$ cat src/rtl/prbs8_burst_ctrl.sv
// Burst sequencer for an external free-running PRBS8 generator (x^8+x^6+x^5+x^4+1).
// Optional period self-check is built when PRBS_PERIOD_CHK_EN is defined.
module prbs8_burst_ctrl #(
   parameter int unsigned LEN_W    = 16,
   parameter logic [7:0]  FIX_SEED = 8'h01
) (
   input  logic             clk,
   input  logic             rst_,
   input  logic             start,
   input  logic             abort,
   input  logic [7:0]       seed,
   input  logic [LEN_W-1:0] len,
   output logic             busy,
   output logic             done,
   output logic             seed_fix,
   output logic             err_period,
   output logic             gen_ld,
   output logic [7:0]       gen_data,
   input  logic [7:0]       gen_prn,
   output logic [7:0]       out_data,
   output logic             out_valid,
   input  logic             out_ready
);

   localparam logic [1:0] ST_IDLE = 2'd0;
   localparam logic [1:0] ST_LOAD = 2'd1;
   localparam logic [1:0] ST_RUN  = 2'd2;
   localparam logic [1:0] ST_DONE = 2'd3;

   logic [1:0]       state_q, state_d;
   logic [7:0]       seed_q, seed_d;
   logic [LEN_W-1:0] len_q, len_d;
   logic [LEN_W-1:0] cnt_q, cnt_d;
   logic             busy_q, busy_d;
   logic             done_q, done_d;
   logic             seed_fix_q, seed_fix_d;
   logic             out_valid_q, out_valid_d;

   logic             start_acc;
   logic             xfer;
   logic             last_word;

   assign start_acc = (state_q == ST_IDLE) && start;
   assign xfer      = out_valid_q && out_ready;
   assign last_word = (cnt_q == LEN_W'(len_q - LEN_W'(1)));

   // Next-state and registered-output logic
   always_comb begin
      state_d     = state_q;
      seed_d      = seed_q;
      len_d       = len_q;
      cnt_d       = cnt_q;
      seed_fix_d  = seed_fix_q;

      case (state_q)
         ST_IDLE: begin
            if (start) begin
               seed_d     = (seed == 8'h00) ? FIX_SEED : seed;
               seed_fix_d = (seed == 8'h00);
               len_d      = len;
               cnt_d      = '0;
               state_d    = (len == '0) ? ST_DONE : ST_LOAD;
            end
         end
         ST_LOAD: begin
            state_d = abort ? ST_IDLE : ST_RUN;
         end
         ST_RUN: begin
            if (xfer) begin
               cnt_d = cnt_q + LEN_W'(1);
            end
            if (abort) begin
               state_d = ST_IDLE;
            end else if (xfer && last_word) begin
               state_d = ST_DONE;
            end
         end
         ST_DONE: begin
            state_d = ST_IDLE;
         end
         default: begin
            state_d = ST_IDLE;
         end
      endcase

      busy_d      = (state_d == ST_LOAD) || (state_d == ST_RUN);
      done_d      = (state_d == ST_DONE);
      out_valid_d = (state_d == ST_RUN);
   end

   always_ff @(posedge clk or negedge rst_) begin
      if (!rst_) begin
         state_q     <= ST_IDLE;
         seed_q      <= 8'h00;
         len_q       <= '0;
         cnt_q       <= '0;
         busy_q      <= 1'b0;
         done_q      <= 1'b0;
         seed_fix_q  <= 1'b0;
         out_valid_q <= 1'b0;
      end else begin
         state_q     <= state_d;
         seed_q      <= seed_d;
         len_q       <= len_d;
         cnt_q       <= cnt_d;
         busy_q      <= busy_d;
         done_q      <= done_d;
         seed_fix_q  <= seed_fix_d;
         out_valid_q <= out_valid_d;
      end
   end

   // Generator has no enable: a stall holds it by reloading its current word
   always_comb begin
      gen_ld   = 1'b0;
      gen_data = 8'h00;
      if (state_q == ST_LOAD) begin
         gen_ld   = 1'b1;
         gen_data = seed_q;
      end else if (out_valid_q && !out_ready) begin
         gen_ld   = 1'b1;
         gen_data = gen_prn;
      end
   end

`ifdef PRBS_PERIOD_CHK_EN
   localparam logic [7:0] PERIOD_LAST = 8'd254;

   logic [7:0] pcnt_q, pcnt_d;
   logic       err_period_q, err_period_d;

   // Every 255th delivered word must reproduce the burst seed
   always_comb begin
      pcnt_d       = pcnt_q;
      err_period_d = err_period_q;
      if (start_acc) begin
         pcnt_d       = 8'd0;
         err_period_d = 1'b0;
      end else if (xfer) begin
         pcnt_d = (pcnt_q == PERIOD_LAST) ? 8'd0 : pcnt_q + 8'd1;
         if ((pcnt_q == 8'd0) && (cnt_q != '0) && (gen_prn != seed_q)) begin
            err_period_d = 1'b1;
         end
      end
   end

   always_ff @(posedge clk or negedge rst_) begin
      if (!rst_) begin
         pcnt_q       <= 8'd0;
         err_period_q <= 1'b0;
      end else begin
         pcnt_q       <= pcnt_d;
         err_period_q <= err_period_d;
      end
   end

   assign err_period = err_period_q;
`else
   assign err_period = 1'b0;
`endif

   assign busy      = busy_q;
   assign done      = done_q;
   assign seed_fix  = seed_fix_q;
   assign out_valid = out_valid_q;
   assign out_data  = gen_prn;

endmodule
$ cat config.mk
export PLATFORM = asap7
export DESIGN_NAME = prbs8_burst_ctrl
export DESIGN_NICKNAME = d
export VERILOG_FILES = /design/src/rtl/prbs8_burst_ctrl.sv
export SDC_FILE = /design/constraint.sdc
export NUM_CORES = 1
export LEC_CHECK = 0
export BUFFER_PORTS_ARGS = -buffer_cell BUFx2_ASAP7_75t_R
export CAP_MARGIN = 20
export CORE_MARGIN = 1
export CORE_UTILIZATION = 56
export CORNER = BC
export DETAILED_ROUTE_END_ITERATION = 8
export PLACE_DENSITY = 0.81
export SETUP_SLACK_MARGIN = 20.0
export SLEW_MARGIN = 20
export SYNTH_ARGS = -nofsm -noshare
export SYNTH_HDL_FRONTEND = slang
export SYNTH_SLANG_ARGS = --single-unit
$ cat constraint.sdc
# times in ps, capacitances in fF
create_clock -name clk -period 295 [get_ports clk]
set_input_delay 59 -clock clk [delete_from_list [all_inputs] [get_ports clk]]
set_output_delay 59 -clock clk [all_outputs]
set_load 3 [all_outputs]
==> results.json, run 1 <==
{
  "ys_seq_area_share_pct": 42.7,
  "max_freq_mhz": 3840,
  "tightest_slew_ps": 162,
  "track_usage_pct": 9.18,
  "p_clk_share_pct": 19.1,
  "leakage_nw": 23.7,
  "syn_area_per_cell_um2": 0.143,
  "yosysWarnings": 1,
  "grt_pass1_vias": 2780,
  "ys_ff_latch": 46,
  "gp_congestion": 0.559,
  "num_rows": 31,
  "hpwl_um": 628,
  "clockBufferDepth": 2,
  "synth_flop_cell": "DFFASRHQNx1",
  "path_max_fanout": 8,
  "rsz0062_at_grt": "no",
  "async_reset_ff_share_pct": 100,
  "postLayoutCoreUtil_pct": 68.2,
  "tritoncts": "built",
  "maxSlewHeadroom_pct": 49.5,
  "synth_area_um2": 40.8,
  "grt_first_pass_wirelength_um": 1290,
  "initial_core_util_pct": 57.5,
  "setup.worst_path.start": "state_q[0]$_DFF_PN0_",
  "reg2reg_depth": 7,
  "maxCapViolCount": 0,
  "ys_types": 35,
  "finalHoldViolations": 0,
  "die_h_um": 10.5,
  "r2r-start": "len_q[1]$_DFFE_PN0P_",
  "fp.coreArea_um2": 71.0,
  "final_cell_mix": "BUFx2, DFFASRHQNx1, TIEHIx1",
  "ant_nets": 0,
  "design.die.area_um2": 111,
  "numPortBuffers": 57,
  "cts_made_buffers": 5,
  "syn_to_final_growth_pct": 18.5,
  "status": "complete, no violations",
  "startpoint_type": "register",
  "grt_max_degree": 47,
  "clk_latency_ps": 42,
  "power_frac_seq_pct": 38.2,
  "nets": 414,
  "clock_sinks": 46,
  "combinationalPowerShare_pct": 42.7,
  "drive_gt1_share_pct": 34.7,
  "reg2reg_setup_slack_ps": 35,
  "p_sw_mw": 0.291,
  "hp-class": "primary input to register",
  "critPathKind": "register to output port",
  "irDropWorstVdd_uv": 3840,
  "timing.setup.tns_ps": 0,
  "place_ws_ps": 40.6,
  "io-pin-count": 59,
  "netSwitchingFraction_pct": 37.3,
  "layout_min_cycle_time_ps": 260,
  "p_int_mw": 0.488,
  "h-tree-depth": 2,
  "end_kind": "output port",
  "finalMaxSlewViolations": 0,
  "drt-vias-per-instance": 6.57,
  "drtIter0Drc": 56,
  "finalPower_mw": 0.780,
  "syn_inst": 285,
  "endpoint": "gen_data[0]",
  "grt_overflow": 0,
  "r2r-end": "busy$_DFF_PN0_",
  "drt_pre_antenna_iters": 4,
  "synth_area_leaders": "DFFASRHQNx1, XNOR2x2, AO21x1",
  "power.density_mw_per_mm2": 16100,
  "cp.required_ps": 236,
  "cts-root-buf": "BUFx2",
  "diodes": 0,
  "num_vias": 2889,
  "routed_wl_um": 812,
  "yosys.area.top_type": "DFFASRHQNx1",
  "routedWlPerCell_um": 1.85,
  "crit_arrival_ps": 201,
  "finalSetupViolCount": 0,
  "drc_errors": 0,
  "synth_top_area_share_pct": 42.7,
  "clk_pin_slew_ps": 32,
  "min_period_over_period_pct": 88.2,
  "clock_skew_ps": 4.51,
  "layout.cells.most_common": "BUFx2",
  "worst_slack_ps": 34.7,
  "die_w_um": 10.5,
  "postCtsHoldBufs": 0
}
-- critical path: stages, from the launching register on --
cell and delay [ps]:
DFFASRHQNx1 54, INVx2 13, AND2x2 19, INVx1 6, AND3x1 29, AO32x1 21
BUFx2 17
-- per-layer routing --
layer / track usage (%) / routed length (µm) / up-vias
M5: 3.65 / 51 / 0
M4: 2.30 / 71 / 50
M7: 0 / 0 / -
M6: 0 / 0 / 0
M3: 19.9 / 428 / 178
M1: - / - / 1091
M2: 18.7 / 260 / 1570
-- sequential cells by signal, indices dropped and copies added, names as in the netlist --
signal / flops
state_q: 2
cnt_q: 16
out_valid: 1
len_q: 16
seed_fix: 1
seed_q: 8
done: 1
busy: 1
-- logic make-up (layout without fill, tap and decap cells) --
family	Yosys count	count (layout)	share of synthesized area (%)
compound gates	52	52	13.1
xor+xnor	27	27	10.7
buf+inv	46	94	7.04
flops	46	46	42.7
other cells	2	47	0.214
simple gates	112	112	26.2
-- final cells by class --
| cell class | count | area [µm²] |
|---|---|---|
| clock buffer | 7 | 0.831 |
| clock inverter | 1 | 0.0729 |
| tie | 47 | 2.06 |
| inverter | 23 | 1.02 |
| tap | 62 | 1.81 |
| timing repair buffer | 63 | 4.74 |
| multi-input combinational | 191 | 20.4 |
| fill | 366 | 22.6 |
| sequential | 46 | 17.4 |
-- stage by stage --
step | cell area (µm²) | hold slack (ps) | cells
3_3_place_gp | 47.2 | 38.7 | 429
6_report | 48.4 | 27.3 | 440
5_1_grt | 48.4 | 24.2 | 440
3_5_place_dp | 47.2 | 38.8 | 429
2_1_floorplan | 42.8 | 37.3 | 330
4_1_cts | 48.2 | 26.9 | 438
-- how the worst min path moves through the flow --
stage                     startpoint                    end  slack (ps)  cells past startpoint
2_1_floorplan  seed_q[0]$_DFFE_PN0P_  seed_q[0]$_DFFE_PN0P_          37                      1
3_3_place_gp   seed_q[0]$_DFFE_PN0P_  seed_q[0]$_DFFE_PN0P_          39                      1
3_5_place_dp   seed_q[0]$_DFFE_PN0P_  seed_q[0]$_DFFE_PN0P_          39                      1
4_1_cts                       len[6]   len_q[6]$_DFFE_PN0P_          27                      2
5_1_grt                       len[6]   len_q[6]$_DFFE_PN0P_          24                      2
6_report                      len[6]   len_q[6]$_DFFE_PN0P_          27                      2
-- power by group through the flow --
stage               clock (mW)  sequential [mW]  combinational (mW)
floorplan                    0            0.286               0.296
global route             0.158            0.302               0.345
detailed placement           0            0.306               0.322
finish                   0.149            0.298               0.333
CTS                      0.150            0.298               0.329
global placement             0            0.305               0.318
-- synth_stat cells, types with 3 or more instances --
| cell type | n |
|---|---|
| OR5x1 | 4 |
| AND4x1 | 4 |
| OR4x1 | 8 |
| OR2x2 | 6 |
| AO32x1 | 8 |
| OR3x1 | 10 |
| NOR2x1 | 20 |
| NAND2x1 | 16 |
| XNOR2x2 | 17 |
| INVx1 | 23 |
| AND2x2 | 19 |
| XOR2x2 | 7 |
| OA211x2 | 3 |
| OAI21x1 | 5 |
| BUFx2 | 20 |
| NOR3x1 | 3 |
| AO21x1 | 29 |
| DFFASRHQNx1 | 46 |
| AND3x1 | 16 |
-- repair_timing --
item | CTS | global route
endpoints found under the setup margin | 8 | 8
resized for setup | 1 | 0
setup buffers | 1 | 2
gates cloned | 0 | 0
Note: power is estimated with default switching activity, not from simulation.
==> run 2, diff against run 1 <==
Settings changed: GPL_TIMING_DRIVEN set to 0.
Clock period 295 ps to 280 ps, I/O delays scaled along.
==> run 2 against run 1 <==
Via count grew 4.2%. Worst hold slack worse by 1.1 ps. Wire length grew 1.2%. Core utilization grew 2.8 points. Clock skew is 0.57 ps lower. Worst setup slack lost 10 ps. Combinational power is 22% higher. Largest power group unchanged.
==> results.json, run 2 (synthesis gave the netlist of run 1 again) <==
{
  "status": "complete, no violations",
  "power.density_mw_per_mm2": 16100,
  "routedWlPerCell_um": 1.77,
  "hp-class": "primary input to register",
  "startpoint_type": "register",
  "rsz0062_at_grt": "no",
  "drt-vias-per-instance": 6.47,
  "p_sw_mw": 0.305,
  "ant_nets": 0,
  "hpwl_um": 642,
  "timing.setup.tns_ps": 0,
  "maxSlewHeadroom_pct": 51.5,
  "nets": 440,
  "combinationalPowerShare_pct": 50.0,
  "worst_slack_ps": 24.5,
  "gp_congestion": 0.549,
  "final_cell_mix": "BUFx2, DFFASRHQNx1, TIEHIx1",
  "max_freq_mhz": 3910,
  "power_frac_seq_pct": 36.7,
  "numPortBuffers": 57,
  "design.die.area_um2": 111,
  "cp.required_ps": 307,
  "maxCapViolCount": 0,
  "clockBufferDepth": 2,
  "postLayoutCoreUtil_pct": 71.0,
  "initial_core_util_pct": 57.5,
  "grt_max_degree": 47,
  "finalPower_mw": 0.809,
  "drive_gt1_share_pct": 39.2,
  "layout_min_cycle_time_ps": 256,
  "fp.coreArea_um2": 71.0,
  "die_h_um": 10.5,
  "place_ws_ps": 26.5,
  "leakage_nw": 25.4,
  "finalMaxSlewViolations": 0,
  "clk_latency_ps": 40,
  "track_usage_pct": 9.37,
  "clock_skew_ps": 3.94,
  "critPathKind": "register to register",
  "multi_input_area_um2": 20.6,
  "nFillCells": 384,
  "syn_to_final_growth_pct": 23.5,
  "p_int_mw": 0.504,
  "path_max_fanout": 8,
  "routed_wl_um": 822,
  "ff_latch_area_um2": 17.4,
  "cts_made_buffers": 5,
  "end_kind": "register",
  "finalSetupViolCount": 0,
  "layout.cells.most_common": "BUFx2",
  "die_w_um": 10.5,
  "cts-root-buf": "BUFx2",
  "reg2reg_setup_slack_ps": 24,
  "finalHoldViolations": 0,
  "tightest_slew_ps": 155,
  "drc_errors": 0,
  "diodes": 0,
  "hold_ws_ps": 26.3,
  "min_period_over_period_pct": 91.3,
  "p_clk_share_pct": 13.2,
  "crit_arrival_ps": 283,
  "irDropWorstVdd_uv": 3640,
  "h-tree-depth": 2,
  "postCtsHoldBufs": 0,
  "grt_overflow": 0,
  "grt_pass1_vias": 2987,
  "grt_first_pass_wirelength_um": 1320,
  "clk_pin_slew_ps": 28,
  "tritoncts": "built",
  "clock_sinks": 46,
  "drtIter0Drc": 65,
  "netSwitchingFraction_pct": 37.7,
  "drt_pre_antenna_iters": 4,
  "io-pin-count": 59,
  "num_vias": 3010,
  "num_rows": 31,
  "largest_registers": "cnt_q (16), len_q (16), seed_q (8)"
}
[run 2: changes by cell type in the layout (fill, tap and decap cells not counted)]
cell	previous run	this run
BUFx4f	0	1
INVx1	22	21
AND3x4	0	1
BUFx2	62	74
AND2x4	0	1
INVx3	1	0
INVx2	1	2
AND2x2	19	18
BUFx12	2	0
BUFx6f	1	2
AND3x1	16	15
BUFx3	5	19
[run 2: metrics by stage]
stage	instance area, µm²	instances
after floorplan	42.8	330
after global placement	48.8	449
after detailed placement	48.8	449
after CTS	49.6	459
after global routing	50.4	465
final	50.4	465
[run 2: worst max-delay path, stage by stage (launching register included)]
cell and delay, ps:
DFFASRHQNx1 55, AND5x2 40, AND4x2 29, XNOR2x1 17, AND5x1 32, AND4x1 24, AO31x2 22, XNOR2x1 19
[run 2: power groups by stage]
| stage | sequential, mW | clock, mW | combinational, mW |
|---|---|---|---|
| global placement | 0.306 | 0 | 0.368 |
| detailed placement | 0.307 | 0 | 0.373 |
| CTS | 0.299 | 0.108 | 0.380 |
| floorplan | 0.301 | 0 | 0.312 |
| finish | 0.297 | 0.107 | 0.405 |
| global route | 0.301 | 0.116 | 0.420 |
[run 2: metal layers]
layer  GRT usage [%]  vias to the layer above  wire length [µm]
M1                 -                     1142                 -
M2              19.0                     1625               247
M3              20.5                      191               436
M4              2.15                       52                85
M5              3.76                        0                52
M6                 0                        0                 0
M7                 0                        -                 0
[run 2: worst paths after layout]
kind                                  startpoint  depth (start not counted)               endpoint
min reg2reg                seed_q[0]$_DFFE_PN0P_                          1  seed_q[0]$_DFFE_PN0P_
min                                       len[5]                          2   len_q[5]$_DFFE_PN0P_
max in group asynchronous                   rst_                          1  len_q[14]$_DFFE_PN0P_
max                         len_q[4]$_DFFE_PN0P_                          7         busy$_DFF_PN0_
min in group asynchronous                   rst_                          1   cnt_q[0]$_DFFE_PN0P_
max reg2reg                 len_q[4]$_DFFE_PN0P_                          7         busy$_DFF_PN0_
[run 2: final cells by class]
cell class,count,area share (%)
Sequential cell,46,34.6
Buffer,23,3.76
Clock buffer,7,1.01
Tap cell,62,3.59
Tie cell,47,4.08
Timing Repair Buffer,66,10.0
Inverter,23,2.05
Multi-Input combinational cell,191,40.9
[run 2: timing repair]
action,CTS,global route
pin swaps,0,3
setup endpoints to repair,8,9
cloned,0,0
gates resized for setup,2,13
hold endpoints to repair,0,0
setup buffers,3,6
==> run 3, diff against run 2 <==
Settings changed: ABC_AREA set to 1, CORE_UTILIZATION 56 to 57, PLACE_DENSITY 0.81 to 0.82.
==> run 3 against run 2 <==
Worst setup slack gained 3.8 ps. Largest cell class unchanged. Register-to-register slack gained 5 ps. Largest power group unchanged. Worst hold slack worse by 3.5 ps. Power fell by 4.6%. Core utilization rose by 1.0 points. Sequential power fell by 8.8%. Clock power up 10%. Global-route usage decreased by 0.18 points. Critical path type is now register to output port.
==> results.json, run 3 <==
{
  "status": "complete, no violations",
  "grt_max_degree": 47,
  "async_reset_ff_share_pct": 100,
  "drtIter0Drc": 43,
  "grt_use_m2_pct": 19.7,
  "critPathKind": "register to output port",
  "synth_simple_gate_area_share_pct": 28.6,
  "ys_seq_area_share_pct": 38.5,
  "maxSlewHeadroom_pct": 48.3,
  "nFillCells": 410,
  "syn_inst": 351,
  "routedWlPerCell_um": 1.65,
  "ant_nets": 0,
  "clock_sinks": 46,
  "routed_wl_um": 889,
  "ys_types": 33,
  "grt_busiest_layer": "M2",
  "die_h_um": 10.9,
  "m4_usage_pct": 3.78,
  "design.die.area_um2": 119,
  "cp.required_ps": 224,
  "fp.coreArea_um2": 76.5,
  "path_max_fanout": 8,
  "combinationalPowerShare_pct": 49.5,
  "crit_arrival_ps": 196,
  "syn_area_per_cell_um2": 0.129,
  "hp-class": "primary input to register",
  "h-tree-depth": 2,
  "num_rows": 32,
  "synth_top_area_share_pct": 38.5,
  "clk_pin_slew_ps": 33,
  "clk_latency_ps": 42,
  "timing.setup.tns_ps": 0,
  "synth_area_leaders": "DFFASRHQNx1, NOR2x1, NAND2x1",
  "power_frac_seq_pct": 35.2,
  "irDropWorstVdd_uv": 3520,
  "synthTopCellsByCount": "INVx1, NOR2x1, DFFASRHQNx1",
  "diodes": 0,
  "max_freq_mhz": 3970,
  "synth-xor-area-share_pct": 5.76,
  "num_vias": 3296,
  "finalSetupViolCount": 0,
  "yosys.area.top_type": "DFFASRHQNx1",
  "clockBufferDepth": 2,
  "drt-vias-per-instance": 6.13,
  "track_usage_pct": 9.18,
  "largest_registers": "cnt_q (16), len_q (16), seed_q (8)",
  "hpwl_um": 697,
  "synth_area_um2": 45.3,
  "layout.cells.most_common": "BUFx2",
  "layout_min_cycle_time_ps": 252,
  "grt_overflow": 0,
  "nets": 510,
  "rsz0062_at_grt": "no",
  "finalMaxSlewViolations": 0,
  "p_int_mw": 0.443,
  "p_sw_mw": 0.329,
  "grt_first_pass_wirelength_um": 1430,
  "postCtsHoldBufs": 0,
  "synth_comb_area_leader": "simple AND/OR/NAND/NOR gates",
  "power.density_mw_per_mm2": 14000,
  "leakage_nw": 27.3,
  "initial_core_util_pct": 59.2,
  "tritoncts": "built",
  "end_kind": "output port",
  "die_w_um": 10.9,
  "tightest_slew_ps": 165,
  "grt_pass1_vias": 3119,
  "worst_slack_ps": 28.3,
  "ff_latch_area_um2": 17.4,
  "place_ws_ps": 15.7,
  "io-pin-count": 59,
  "gp_congestion": 0.555,
  "maxCapViolCount": 0,
  "p_clk_share_pct": 15.3,
  "ys_ff_latch": 46,
  "synth_flop_cell": "DFFASRHQNx1",
  "cts-root-buf": "BUFx2",
  "synthAdderAreaFrac_pct": 0,
  "gr-usage-m3_pct": 18.6,
  "finalHoldViolations": 0,
  "drc_errors": 0,
  "yosysWarnings": 1,
  "startpoint_type": "register",
  "final_cell_mix": "BUFx2, INVx1, NOR2x1",
  "multi_input_area_um2": 23.6,
  "yosysMostFrequentCell": "INVx1",
  "drive_gt1_share_pct": 30.8,
  "netSwitchingFraction_pct": 42.6,
  "cts_made_buffers": 5,
  "min_period_over_period_pct": 89.9,
  "syn_to_final_growth_pct": 21.7,
  "drt_pre_antenna_iters": 4,
  "clock_skew_ps": 4.20,
  "numPortBuffers": 57,
  "synth_compound_area_share_pct": 17.6
}
## run 3: cell types whose count changed after synthesis, moves of 9 or more
cell	delta
INVx1	+32
AOI21x1	+9
NOR2x1	+32
AND2x2	-9
XNOR2x2	-16
OR3x1	-10
NAND2x1	+16
## run 3: kinds of logic after synthesis
| logic type | after synthesis |
|---|---|
| compound gates | 75 |
| simple gates | 134 |
| flops | 46 |
| other cells | 2 |
| buf+inv | 78 |
| xor+xnor | 16 |
## run 3: critical path: stages, from the launching register on
cell and delay [ps]:
DFFASRHQNx1 48, BUFx3 18, AND2x2 16, INVx1 6
AND3x2 26, AO32x1 19, BUFx2 17
## run 3: layer usage
layer	routed length, µm	part of all wire (%)
M7	0	0
M6	0	0
M5	34	3.8
M4	111	12
M3	440	49
M2	303	34
## run 3: worst paths after layout
check,slack [ps],end,depth (start not counted),start
min in group asynchronous,31,len_q[0]$_DFFE_PN0P_,1,rst_
max in group asynchronous,204,cnt_q[11]$_DFFE_PN0P_,1,rst_
min reg2reg,41,seed_fix$_DFFE_PN0P_,1,seed_fix$_DFFE_PN0P_
max,28,gen_data[6],6,state_q[1]$_DFF_PN0_
max reg2reg,29,busy$_DFF_PN0_,13,len_q[1]$_DFFE_PN0P_
min,23,seed_q[0]$_DFFE_PN0P_,3,seed[0]
## run 3: power by group through the flow
stage	Combinational, mW	Clock [mW]	Sequential [mW]
after floorplan	0.301	0	0.275
after global placement	0.350	0	0.279
after detailed placement	0.354	0	0.280
after CTS	0.362	0.119	0.272
after global routing	0.398	0.124	0.274
final	0.382	0.118	0.271
## run 3: final cells by class
cell class / count / area share, %
Multi-Input combinational cell: 225 / 42.8
Sequential cell: 46 / 31.6
Timing Repair Buffer: 70 / 9.60
Inverter: 56 / 4.50
Tie cell: 47 / 3.73
Tap cell: 64 / 3.39
Buffer: 22 / 3.23
Clock buffer: 6 / 0.793
Clock inverter: 2 / 0.291
## run 3: timing repair
| action | 4_1_cts | 5_1_grt |
|---|---|---|
| setup buffers | 2 | 11 |
| resized for setup | 3 | 1 |
| pin swaps | 0 | 2 |
| endpoints found under the setup margin | 11 | 11 |
| gates cloned | 0 | 0 |
| endpoints found under the hold margin | 0 | 0 |
## run 3: stage by stage
step	cell area [µm²]	power, mW	util (%)	cells	hold WS, ps
finish	55.1	0.772	72.0	538	22.8
global route	55.1	0.796	72.0	538	21.4
CTS	54.1	0.753	70.7	527	22.3
detailed placement	53.3	0.634	69.6	517	39.8
global placement	53.3	0.629	69.6	517	39.9
floorplan	47.3	0.576	-	396	38.1
